==> src/rtl/seq_logic_pkg.sv <==
// Shared encodings for the chunk-serial bitwise logic unit: operation codes,
// FSM states and a helper that sizes the chunk counter.
package seq_logic_pkg;

  typedef enum logic [1:0] {
    OP_AND = 2'b00,
    OP_OR  = 2'b01,
    OP_XOR = 2'b10,
    OP_NOR = 2'b11
  } op_t;

  typedef enum logic [1:0] {
    IDLE = 2'b00,
    RUN  = 2'b01,
    DONE = 2'b10
  } state_t;

  // A single-chunk configuration still needs a 1-bit counter.
  function automatic int cnt_width(input int nch);
    return (nch > 1) ? $clog2(nch) : 1;
  endfunction

endpackage

==> src/rtl/chunk_logic.sv <==
// Combinational CHUNK-wide bitwise operator; the top reuses one instance for
// every chunk of an operation.
module chunk_logic
  import seq_logic_pkg::*;
#(
  parameter int CHUNK = 8
) (
  input  op_t              op,
  input  logic [CHUNK-1:0] a,
  input  logic [CHUNK-1:0] b,
  output logic [CHUNK-1:0] y
);

  always_comb begin
    y = '0;
    unique case (op)
      OP_AND:  y = a & b;
      OP_OR:   y = a | b;
      OP_XOR:  y = a ^ b;
      OP_NOR:  y = ~(a | b);
      default: y = '0;
    endcase
  end

endmodule

==> src/rtl/seq_logic_unit.sv <==
// Chunk-serial bitwise logic unit: captures a, b and op on start, processes
// CHUNK bits per clock, publishes the whole word at once in DONE.
// Optional macro SEQ_LOGIC_PARITY_EN adds a registered parity output.
module seq_logic_unit
  import seq_logic_pkg::*;
#(
  parameter int WIDTH = 32,
  parameter int CHUNK = 8
) (
  input  logic             clk,
  input  logic             rst_n,
  input  logic             start,
  input  logic [1:0]       op,
  input  logic [WIDTH-1:0] a,
  input  logic [WIDTH-1:0] b,
  output logic             busy,
  output logic             done,
  output logic [WIDTH-1:0] result
`ifdef SEQ_LOGIC_PARITY_EN
  ,
  output logic             parity
`endif
);

  localparam int NCH = WIDTH / CHUNK;
  localparam int CW  = cnt_width(NCH);

  state_t           state, state_next;
  logic [CW-1:0]    cnt;
  op_t              op_q;
  logic [WIDTH-1:0] a_q, b_q;
  logic [WIDTH-1:0] work, work_next;
  logic [CHUNK-1:0] chunk_a, chunk_b, chunk_y;
  logic             last_chunk;
  logic             accept;
  int               base;

  always_comb begin
    base    = int'(cnt) * CHUNK;
    chunk_a = a_q[base +: CHUNK];
    chunk_b = b_q[base +: CHUNK];
  end

  chunk_logic #(.CHUNK(CHUNK)) u_chunk (
    .op (op_q),
    .a  (chunk_a),
    .b  (chunk_b),
    .y  (chunk_y)
  );

  assign last_chunk = (cnt == CW'(NCH - 1));
  assign accept     = start && (state == IDLE || state == DONE);
  assign busy       = (state == RUN);
  assign done       = (state == DONE);

  always_ff @(posedge clk) begin
    if (!rst_n) state <= IDLE;
    else        state <= state_next;
  end

  always_comb begin
    state_next = state;
    work_next  = work;
    work_next[base +: CHUNK] = chunk_y;
    case (state)
      IDLE:    if (start) state_next = RUN;
      RUN:     if (last_chunk) state_next = DONE;
      DONE:    state_next = start ? RUN : IDLE;
      default: state_next = IDLE;
    endcase
  end

  // The final chunk is merged on the way into result so that result only ever
  // changes to a complete word, in the same edge that enters DONE.
  always_ff @(posedge clk) begin
    if (!rst_n) begin
      cnt    <= '0;
      op_q   <= OP_AND;
      a_q    <= '0;
      b_q    <= '0;
      work   <= '0;
      result <= '0;
    end else if (accept) begin
      cnt  <= '0;
      op_q <= op_t'(op);
      a_q  <= a;
      b_q  <= b;
      work <= '0;
    end else if (state == RUN) begin
      cnt  <= cnt + CW'(1);
      work <= work_next;
      if (last_chunk) result <= work_next;
    end
  end

`ifdef SEQ_LOGIC_PARITY_EN
  always_ff @(posedge clk) begin
    if (!rst_n)                         parity <= 1'b0;
    else if (state == RUN && last_chunk) parity <= ^work_next;
  end
`endif

endmodule

==> config.mk <==
export PLATFORM = asap7
export DESIGN_NAME = seq_logic_unit
export DESIGN_NICKNAME = d
export VERILOG_FILES = /design/src/rtl/seq_logic_pkg.sv /design/src/rtl/chunk_logic.sv /design/src/rtl/seq_logic_unit.sv
export SDC_FILE = /design/constraint.sdc
export NUM_CORES = 1
export LEC_CHECK = 0
export BUFFER_PORTS_ARGS = -buffer_cell BUFx2_ASAP7_75t_R
export CORE_UTILIZATION = 36
export CORNER = TC
export CTS_CLUSTER_DIAMETER = 50
export DETAILED_ROUTE_END_ITERATION = 8
export SLEW_MARGIN = 15
export SYNTH_ARGS = -nofsm -noshare
export SYNTH_HDL_FRONTEND = slang
export SYNTH_SLANG_ARGS = --single-unit
==> constraint.sdc <==
# times in ps, capacitances in fF
create_clock -name clk -period 337 [get_ports clk]
set_clock_uncertainty 20 [all_clocks]
set_input_delay 50.55 -clock clk [delete_from_list [all_inputs] [get_ports clk]]
set_output_delay 50.55 -clock clk [all_outputs]
set_load 1 [all_outputs]
After elaboration in Yosys (flattened, before gate mapping)
Index checks and enable logic that the tools add are counted.
W data, S select, Z words.
{"block": "word_totals", "regBits": 134, "in_bits": 69, "out_inout_bits": 34, "wordCells": 40}
{"block": "classes", "add_sub_neg": 2, "eq_ne": 8, "shift": 4, "n_mux": 6, "bitwise": 6, "n_reduce_logical": 7}
{"operator": "$shiftx A32 B6 Y8", "n": 2}
{"operator": "$neg A5 Y33", "n": 1}
{"operator": "$shift A8 B33 Y32 const A", "n": 1}
{"operator": "$shiftx A8 B33 Y32", "n": 1}
{"operator": "$bwmux W32", "n": 1}
{"operator": "$pmux W8 S4", "n": 1}
{"operator": "$and A8 B8 Y8", "n": 1}
{"operator": "$eq A2 B2 Y1 const B", "n": 4}
{"operator": "$not A8 Y8", "n": 1}
{"operator": "$or A8 B8 Y8", "n": 1}
{"operator": "$xor A8 B8 Y8", "n": 1}
{"operator": "$pmux W2 S3", "n": 1}
{"operator": "$eq A2 B1 Y1 const B", "n": 2}
{"operator": "$logic_not A2 Y1", "n": 2}
{"operator": "$mux W2", "n": 2}
{"operator": "$reduce_and A3 Y1", "n": 1}
{"operator": "$add A2 B1 Y2 const B", "n": 1}
{"operator": "$ne A2 B1 Y1 const B", "n": 1}
{"operator": "$ne A2 B2 Y1 const B", "n": 1}
{"operator": "$not A1 Y1", "n": 2}
{"operator": "$reduce_and A2 Y1", "n": 1}
{"operator": "$reduce_or A2 Y1", "n": 1}
{"operator": "$logic_and A1 B1 Y1", "n": 1}
{"operator": "$logic_or A1 B1 Y1", "n": 1}
{"operator": "$mux W1", "n": 1}

Depth between registers and ports, before layout
Gate-level depths: netlist of run 1.
{"block": "logic_depth", "depth_word": 6, "ltp_mapped": 8, "ltp_nobuf": 6}

Modules after synthesis
Synthesis of run 1 repeated with hierarchy kept, for this count alone.
{"block": "hier_totals", "cells_unflattened": 683, "area_unflattened_um2": 90.673}
{"module": "seq_logic_unit", "instances": 1, "cells_per_inst": 631, "area_each_um2": 84.506, "seq_area_each_um2": 36.742}
{"module": "chunk_logic", "instances": 1, "cells_per_inst": 52, "area_each_um2": 6.167, "seq_area_each_um2": 0.000}

Worst setup path after synthesis of run 1
No wires, ideal clock.
{"block": "synth_timing", "kind": "register to register", "startpoint": "register cnt[0]", "endpoint": "register work[14]", "setup_ps": 20.3, "arrival_ps": 254.1, "required_ps": 296.7, "slack_ps": 42.5, "path_stages_with_launch": 9, "path_buffers": 2, "period_less_slack_ps": 294.5, "cell_sequence": "DFFHQNx1 > BUFx12f > BUFx4f > NAND2x1 > OA211x2 > NOR2x1 > XNOR2x2 > OAI21x1 > AO32x2"}
{"block": "synth_via", "elab_chain_cells": 6, "word_cells_on_any_way": 11, "cone_classes": "1 x add/sub; 4 x shift; 2 x mux; 4 x bitwise"}
{"element": "start: declaration", "line_no": "seq_logic_unit.sv:29", "rtl": "logic [CW-1:0] cnt;"}
{"element": "start signal: assignment", "line_no": "seq_logic_unit.sv:90", "rtl": "cnt <= cnt + CW'(1);"}
{"element": "$shiftx A32 B6 Y8 (on tied branches)", "line_no": "seq_logic_unit.sv:40, seq_logic_unit.sv:41"}
{"element": "$or A8 B8 Y8", "line_no": "chunk_logic.sv:18, chunk_logic.sv:20"}
{"element": "$not A8 Y8", "line_no": "chunk_logic.sv:20", "rtl": "OP_NOR: y = ~(a | b);"}
{"element": "$pmux W8 S4", "line_no": "chunk_logic.sv:16", "rtl": "unique case (op)"}
{"element": "$shiftx A8 B33 Y32", "line_no": "seq_logic_unit.sv:64", "rtl": "work_next[base +: CHUNK] = chunk_y;"}
{"element": "$bwmux W32 (*)", "line_no": "seq_logic_unit.sv:64"}
{"element": "end signal: assignment", "line_no": "seq_logic_unit.sv:91", "rtl": "work <= work_next;"}
{"element": "end: declaration", "line_no": "seq_logic_unit.sv:32", "rtl": "logic [WIDTH-1:0] work, work_next;"}
Every way passes the cells marked *; elsewhere a longest branch is shown, timed or not.
A chain may end at the register's enable or synchronous reset.

Worst setup path after layout of run 1
{"block": "layout_timing", "startpoint": "register cnt[0]", "endpoint": "register work[16]"}
Same word-level chain as after synthesis.

==> results of run 1 <==
tightest hold or removal path: cells and delay by family:
| kind | cells | cell delay, ps |
|---|---|---|
| and+or+nand+nor | 1 | 18 |
| AOI/OAI and AO/OA | 1 | 22 |
| buffers and inverters | 1 | 15 |
logic make-up (layout without fill, tap and decap cells):
group | count (synthesis) | after routing | share of synthesized area [%]
xor+xnor | 8 | 8 | 1.52
simple gates | 177 | 177 | 18.7
flops | 126 | 126 | 43.7
compound gates | 176 | 176 | 24.8
buf+inv | 141 | 337 | 10.1
fa+ha+maj | 8 | 8 | 1.25
per-layer routing:
layer  vias up  share of wire (%)  track usage, %
M6           0                  0               0
M2        3257                 40            16.3
M3         281                 49            14.5
M5           0                2.9            2.30
M4          65                7.4            2.62
M7           -                  0               0
M1        2546                  -               -
placed cells by master (no fill, tap or decap), drive strengths merged, types with 10 or more instances in the layout:
cell type  count
INV           99
BUF          236
OR2           35
OA211        125
NAND2        100
AO32          32
NOR2          17
DFFHQN       126
OA21          11
AND2          10
path summary, 6_finish.rpt:
path	from	end	depth (start not counted)
min reg2reg	work[13]	work[13]	2
min	op[1]	op_q[1]	3
max	cnt[0]	work[16]	7
max reg2reg	cnt[0]	work[16]	7
registers in the layout, summed over array words and instances (netlist names):
| register | flops |
|---|---|
| cnt | 2 |
| op_q | 2 |
| result | 32 |
| work | 24 |
| b_q | 32 |
| state | 2 |
| a_q | 32 |
where the power goes:
part / internal (mW) / switching [mW] / total [mW]
combinational: 0.0992 / 0.0882 / 0.187
sequential: 0.473 / 0.0129 / 0.486
clock: 0.328 / 0.195 / 0.523
total: 0.900 / 0.296 / 1.20
stage by stage:
| stage | setup WS (ps) | power, mW | instances | util [%] | instance area (um2) |
|---|---|---|---|---|---|
| 3_3_place_gp | 20.5 | 0.666 | 815 | 39.8 | 91.7 |
| 6_report | 15.2 | 1.20 | 944 | 45.6 | 105 |
| 2_1_floorplan | 42.5 | 0.643 | 636 | - | 84.1 |
| 3_5_place_dp | 19.0 | 0.667 | 815 | 39.8 | 91.7 |
| 5_1_grt | 9.07 | 1.22 | 944 | 45.6 | 105 |
| 4_1_cts | 17.4 | 1.20 | 931 | 45.2 | 104 |
final cells by class:
type                       count  area (um2)
fill                        1126         125
clock buffer                  25        5.16
timing repair buffer         211        15.8
inverter                      94        4.13
clock inverter                 7        1.09
sequential                   126        36.8
multi-input combinational    369        38.9
tap                          112        3.27
==> flow_metrics.py, run 1 <==
metrics = {
    "floorplan": {
        "core_area_um2": 230,
        "start_util_pct": 36.5,
        "rows": 56,
        "chipWidth_um": 17.3,
        "design.portCount": 103,
        "fp.dieArea_um2": 299,
        "die_h_um": 17.3,
    },
    "sta": {
        "fmax_ghz": 3.11,
        "worst_pin_slew_ps": 142,
        "slew_violations": 0,
        "fin_crit_ps": 322,
        "hold_slack_ps": 4.75,
        "hold_violations": 0,
        "slew_headroom_pct": 55.7,
        "layout_worst_path_cycle_share_pct": 95.5,
        "finalSetupViolations": 0,
        "rsz0062_at_grt": "false",
        "tns_ps": 0,
    },
    "yosys": {
        "syn_nets": 705,
        "ys_warn_count": 1,
        "synth.top_cell.area_share_pct": 43.7,
        "ys_seq_area_share_pct": 43.7,
        "synthTopCellsByCount": "126 x DFFHQNx1, 125 x OA211x2, 100 x NAND2x1",
        "synth_seq_cells": 126,
        "synth.most_common_cell": "DFFHQNx1",
        "syn_inst": 636,
        "netlist_top_cells_area": "DFFHQNx1 44%, OA211x2 17%, NAND2x1 10%, AO32x2 5.0%, INVx1 4.8%",
        "synthFlopType": "DFFHQNx1",
        "synth_area_leader_cell": "DFFHQNx1",
        "ys_types": 22,
        "ys_async_sr_fraction_pct": 0,
        "synth_area_um2": 84.1,
        "synth.avg_cell_area_um2": 0.132,
    },
    "drt": {
        "avgViaCountPerCell": 6.51,
        "ant_nets": 0,
        "drc_errors": 0,
        "wl_per_cell_um": 1.89,
        "m2_length_um": 720,
        "wl_um": 1780,
        "wl_m3_um": 877,
        "dr.pass1.iters": 4,
        "vias": 6149,
        "drtIter0Drc": 144,
        "m4WireLength_um": 131,
    },
    "worst_setup_path": {
        "crit_fanout": 48,
        "end_kind": "register",
        "crit_type": "register to register",
        "critical_path_required_ps": 386,
        "crit_chain": "BUFx6f -> NAND2x1 -> OA211x2 -> NOR2x1 -> XNOR2x2 -> OAI21x1 -> AO32x2",
        "critPathBufInv": 1,
        "crit_family": "compound AO/OA/AOI/OAI gates",
        "regToRegSetupSlack_ps": 15,
        "critPathMaxStageDelay_ps": 59,
        "crit_path_start_kind": "register",
        "cp.arrival_ps": 370,
        "slowest_stage": "DFFHQNx2",
    },
    "clock_network": {
        "clk_latency_ps": 84,
        "cts_root_buf": "BUFx4",
        "cts_tree": "built",
        "hold_buffers": 84,
        "htreeDepth": 4,
        "cts.sinks": 126,
        "cts_buffer_depth": 2,
        "clk_pin_slew_ps": 15,
        "cts_setup_buffers": 0,
        "cts_resized": 0,
        "cts_made_buffers": 17,
    },
    "placement": {
        "portBuffers": 102,
        "post-dp-hpwl_um": 1310,
        "place_congestion": 0.572,
    },
    "final_layout": {
        "fin_nets": 888,
        "drive_above_1_share_pct": 57.1,
        "syn_to_final_growth_pct": 24.9,
        "diodes": 0,
    },
    "run_status": {
        "status": "finished, final reports clean",
    },
    "power": {
        "vdd_ir_drop_max_uv": 3280,
        "p_per_area_mw_per_mm2": 11400,
        "p_leak_nw": 97.2,
    },
    "global_routing": {
        "grt_pass1_vias": 5796,
        "grt_max_degree": 77,
        "grt_pass1_wl_um": 2810,
        "grt_usage_pct": 7.30,
        "grt-ovfl-total": 0,
    },
    "hold_path": {
        "min_path_type": "input pin to register",
    },
    "flow_run": {
        "drv_cap": 0,
    },
}
(Power assumes the default switching activity.)
==> run 2, diff against run 1 <==
--- a/config.mk
+++ b/config.mk
@@ -5,11 +5,11 @@
 export SDC_FILE = /design/constraint.sdc
 export NUM_CORES = 1
 export LEC_CHECK = 0
-export BUFFER_PORTS_ARGS = -buffer_cell BUFx2_ASAP7_75t_R
 export CORE_UTILIZATION = 36
 export CORNER = TC
 export CTS_CLUSTER_DIAMETER = 50
 export DETAILED_ROUTE_END_ITERATION = 8
+export DONT_BUFFER_PORTS = 1
 export SLEW_MARGIN = 15
 export SYNTH_ARGS = -nofsm -noshare
 export SYNTH_HDL_FRONTEND = slang
==> run 2 against run 1 <==
Power increased by 2.9%. Clock-buffer cell count increased by 3. Fmax increased by 2.4%. Utilization decreased by 0.80 points. Die area unchanged. Sequential power about the same. Register-to-register slack improved by 8 ps. Wire length increased by 4.3%. Sequential share of layout area increased by 0.63 points. Clock power increased by 5.5%. First-iteration DRC count increased by 15%. Critical endpoint is now work[10]. Largest cell class unchanged.
==> flow_metrics.py, run 2 (same netlist as run 1, synthesis figures left out) <==
metrics = {
    "sta": {
        "hold_violations": 0,
        "slew_headroom_pct": 59.8,
        "fin_crit_ps": 314,
        "finalSetupViolations": 0,
        "slew_violations": 0,
        "worst_pin_slew_ps": 129,
        "layout_worst_path_cycle_share_pct": 93.3,
        "rsz0062_at_grt": "false",
        "tns_ps": 0,
        "fmax_ghz": 3.18,
    },
    "floorplan": {
        "chipWidth_um": 17.3,
        "rows": 56,
        "core_area_um2": 230,
        "start_util_pct": 36.5,
        "die_h_um": 17.3,
        "fp.dieArea_um2": 299,
        "design.portCount": 103,
    },
    "worst_setup_path": {
        "critPathMaxStageDelay_ps": 65,
        "critical_path_required_ps": 386,
        "crit_family": "compound AO/OA/AOI/OAI gates",
        "crit_type": "register to register",
        "crit_fanout": 25,
        "critPathBufInv": 1,
        "slowest_stage": "DFFHQNx2",
        "end_kind": "register",
        "cp.arrival_ps": 363,
        "crit_path_start_kind": "register",
        "crit_chain": "BUFx6f -> NAND2x1 -> OA211x2 -> NOR2x1 -> XNOR2x2 -> OAI21x1 -> AO32x2",
    },
    "clock_network": {
        "hold_buffers": 149,
        "clk_latency_ps": 84,
        "cts_tree": "built",
        "cts.sinks": 126,
        "cts_made_buffers": 17,
        "cts_setup_buffers": 0,
        "htreeDepth": 4,
        "cts_buffer_depth": 2,
        "clk_pin_slew_ps": 15,
        "cts_root_buf": "BUFx4",
    },
    "placement": {
        "post-dp-hpwl_um": 1270,
        "place_congestion": 0.563,
        "portBuffers": 0,
    },
    "final_layout": {
        "diodes": 0,
        "regArea_um2": 36.8,
        "reg.largest.list": "a_q x32, b_q x32, result x32",
        "fin_nets": 857,
        "drive_above_1_share_pct": 55.4,
        "final_common_cell": "BUFx2",
        "fillers": 1112,
        "final_cell_mix": "168 x BUFx2, 125 x OA211x2, 125 x DFFHQNx1",
        "syn_to_final_growth_pct": 22.7,
        "multi_input_area_um2": 38.9,
    },
    "drt": {
        "drc_errors": 0,
        "dr.pass1.iters": 4,
        "wl_per_cell_um": 2.04,
        "drtIter0Drc": 165,
        "avgViaCountPerCell": 6.70,
        "ant_nets": 0,
        "wl_m3_um": 924,
        "wl_um": 1860,
        "vias": 6116,
        "m4WireLength_um": 128,
        "m2_length_um": 746,
    },
    "global_routing": {
        "grt_pass1_vias": 5783,
        "grt_usage_pct": 7.62,
        "grt_pass1_wl_um": 2880,
        "grt_max_degree": 101,
        "grt-ovfl-total": 0,
    },
    "flow_run": {
        "drv_cap": 0,
    },
    "hold_path": {
        "min_path_type": "input pin to register",
    },
    "power": {
        "p_per_area_mw_per_mm2": 11900,
        "vdd_ir_drop_max_uv": 4670,
        "power_mw": 1.23,
        "p_leak_nw": 95.8,
    },
    "run_status": {
        "status": "finished, final reports clean",
    },
}
run 2: final timing paths:
| check | startpoint | end | slack (ps) | cells after the start |
|---|---|---|---|---|
| max | cnt[0] | work[10] | 23 | 7 |
| min | rst_n | work[12] | 5 | 2 |
| max reg2reg | cnt[0] | work[10] | 23 | 7 |
| min reg2reg | work[5] | work[5] | 47 | 2 |
run 2: cell type report:
class / count / share of cell area [%]
Sequential cell: 126 / 35.6
Clock inverter: 4 / 0.283
Inverter: 94 / 4.00
Clock buffer: 28 / 5.74
Multi-Input combinational cell: 369 / 37.7
Timing Repair Buffer: 180 / 13.5
Tap cell: 112 / 3.16
run 2: stage by stage:
step           hold slack, ps  instances  area (um2)  utilization (%)  setup slack, ps
3_5_place_dp             47.3        713        84.7             36.8             27.0
6_report                 4.72        913         103             44.8             22.7
5_1_grt                 0.178        913         103             44.8             16.2
2_1_floorplan            45.7        636        84.1                -             42.5
3_3_place_gp             47.0        713        84.7             36.8             28.5
4_1_cts               0.00586        894         102             44.2             26.8
run 2: report_power, final:
group	total [mW]	switching [mW]	internal, mW
Clock	0.552	0.183	0.368
Combinational	0.193	0.0891	0.104
Sequential	0.487	0.0136	0.473
Total	1.23	0.286	0.945
run 2: metal layers:
layer,GRT usage (%),part of all wire (%)
M7,0,0
M2,16.9,40
M5,2.30,3.1
M3,15.2,50
M4,2.79,6.9
M6,0,0
==> run 3, diff against run 2 <==
--- a/config.mk
+++ b/config.mk
@@ -5,11 +5,13 @@
 export SDC_FILE = /design/constraint.sdc
 export NUM_CORES = 1
 export LEC_CHECK = 0
+export ABC_CLOCK_PERIOD_IN_PS = 337
 export CORE_UTILIZATION = 36
 export CORNER = TC
 export CTS_CLUSTER_DIAMETER = 50
 export DETAILED_ROUTE_END_ITERATION = 8
 export DONT_BUFFER_PORTS = 1
+export PLACE_DENSITY = 0.59
 export SLEW_MARGIN = 15
 export SYNTH_ARGS = -nofsm -noshare
 export SYNTH_HDL_FRONTEND = slang
==> run 3 against run 2 <==
Clock-buffer cell count shrank 7. First-iteration DRC count grew 7.9%. Sequential power is essentially flat. Combinational power is essentially flat. Flip-flop and latch count is the same. Via count grew 0.18%. Critical path depth is the same. Die area is the same. Highest routed layer unchanged.
==> flow_metrics.py, run 3 (same netlist as run 1, synthesis figures left out) <==
metrics = {
    "sta": {
        "slew_violations": 0,
        "finalSetupViolations": 0,
        "fin_crit_ps": 315,
        "fmax_ghz": 3.18,
        "layout_worst_path_cycle_share_pct": 93.4,
        "hold_violations": 0,
        "tns_ps": 0,
        "hold_slack_ps": 3.78,
        "slew_headroom_pct": 58.7,
        "worst_pin_slew_ps": 132,
        "rsz0062_at_grt": "false",
        "post-route-worst-setup-slack_ps": 22.3,
    },
    "power": {
        "vdd_ir_drop_max_uv": 4030,
        "p_per_area_mw_per_mm2": 11400,
        "seqPwrFrac_pct": 41.4,
        "p_sw_uw": 314,
        "switching_share_pct": 26.7,
        "power_frac_comb_pct": 16.5,
        "p_leak_nw": 94.0,
        "internal_power_uw": 860,
        "pwr-share-clk_pct": 42.2,
    },
    "final_layout": {
        "final_cell_mix": "166 x BUFx2, 125 x OA211x2, 125 x DFFHQNx1",
        "drive_above_1_share_pct": 55.4,
        "diodes": 0,
        "reg.largest.list": "a_q x32, b_q x32, result x32",
        "fin_cells": 913,
        "multi_input_area_um2": 38.9,
        "syn_to_final_growth_pct": 22.2,
        "regArea_um2": 36.8,
        "fin_area_um2": 103,
        "fin_nets": 857,
        "fillers": 1089,
        "final_common_cell": "BUFx2",
    },
    "placement": {
        "place_congestion": 0.576,
        "placed_area_um2": 84.6,
        "portBuffers": 0,
        "dpl_worst_slack_ps": 24.0,
        "place_inst": 715,
        "post-dp-hpwl_um": 1280,
    },
    "worst_setup_path": {
        "crit_path_start_kind": "register",
        "slowest_stage": "DFFHQNx2",
        "crit_fanout": 17,
        "reg2regPathDepth": 7,
        "critPathMaxStageDelay_ps": 68,
        "regToRegSetupSlack_ps": 22,
        "r2r_start": "cnt[0]",
        "critical_path_required_ps": 386,
        "crit_type": "register to register",
        "crit_chain": "BUFx3 -> NAND2x1 -> OA211x2 -> NOR2x1 -> XNOR2x2 -> OAI21x1 -> AO32x2",
        "end_kind": "register",
        "cp.arrival_ps": 363,
        "r2r_end": "work[7]",
    },
    "clock_network": {
        "cts_root_buf": "BUFx4",
        "cts_buffer_depth": 2,
        "cts_tree": "built",
        "cts.sinks": 126,
        "clk_pin_slew_ps": 16,
        "cts_made_buffers": 17,
        "hold_buffers": 149,
        "htreeDepth": 4,
        "clk_latency_ps": 85,
        "cts_setup_buffers": 0,
    },
    "run_status": {
        "status": "finished, final reports clean",
    },
    "floorplan": {
        "rows": 56,
        "chipWidth_um": 17.3,
        "design.portCount": 103,
        "start_util_pct": 36.5,
        "fp.dieArea_um2": 299,
        "die_h_um": 17.3,
        "core_area_um2": 230,
    },
    "drt": {
        "wl_um": 1870,
        "drtIter0Drc": 178,
        "vias": 6127,
        "avgViaCountPerCell": 6.71,
        "wl_per_cell_um": 2.05,
        "drc_errors": 0,
        "ant_nets": 0,
        "dr.pass1.iters": 4,
    },
    "hold_path": {
        "holdPathStages": 3,
        "hold_start": "a[27]",
        "min_path_type": "input pin to register",
        "min_delay_worst_endpoint": "a_q[27]",
    },
    "global_routing": {
        "grt_max_degree": 91,
        "grt_use_m4_pct": 2.77,
        "grt_pass1_vias": 5741,
        "busiest_layer": "M2",
        "grt_usage_pct": 7.64,
        "use_m3_pct": 15.2,
        "grt_pass1_wl_um": 2920,
        "m2_usage_pct": 17.2,
        "grt-ovfl-total": 0,
    },
    "flow_run": {
        "drv_cap": 0,
    },
}
[run 3: worst max path at each step]
stage | start | end | slack [ps]
3_3_place_gp | cnt[0] | work[7] | 28
6_report | cnt[0] | work[7] | 22
2_1_floorplan | cnt[0] | work[14] | 43
5_1_grt | cnt[0] | work[7] | 15
4_1_cts | cnt[0] | work[13] | 25
3_5_place_dp | cnt[1] | work[12] | 24
[run 3: layout make-up]
cell class	instances	area share [%]
Multi-Input combinational cell	369	37.8
Sequential cell	126	35.7
Clock buffer	21	4.17
Tap cell	112	3.18
Timing Repair Buffer	180	13.4
Clock inverter	11	1.72
Inverter	94	4.01
[run 3: routing by layer]
metal	part of all wire [%]	wire [um]
M7	0	0
M6	0	0
M5	2.9	55
M4	7.0	131
M3	49	926
M2	41	761
[run 3: power by group through the flow]
stage | registers (mW) | logic, mW | clock network [mW]
floorplan | 0.497 | 0.146 | 0
global route | 0.486 | 0.202 | 0.513
finish | 0.485 | 0.193 | 0.495
CTS | 0.486 | 0.189 | 0.497
global placement | 0.499 | 0.149 | 0
detailed placement | 0.499 | 0.151 | 0
[run 3: critical path, delay by kind of cell, from the launching register on]
kind                      cells  cell delay, ps
DFF                           1              68
and+or+nand+nor               2              31
xor gates and xnor gates      1              39
buffers and inverters         1              42
AOI/OAI and AO/OA             3              97
[run 3: metrics by stage]
stage | util [%] | power, mW
final | 44.7 | 1.17
after global routing | 44.7 | 1.20
after CTS | 44.1 | 1.17
after detailed placement | 36.7 | 0.650
after global placement | 36.7 | 0.649
after floorplan | - | 0.643
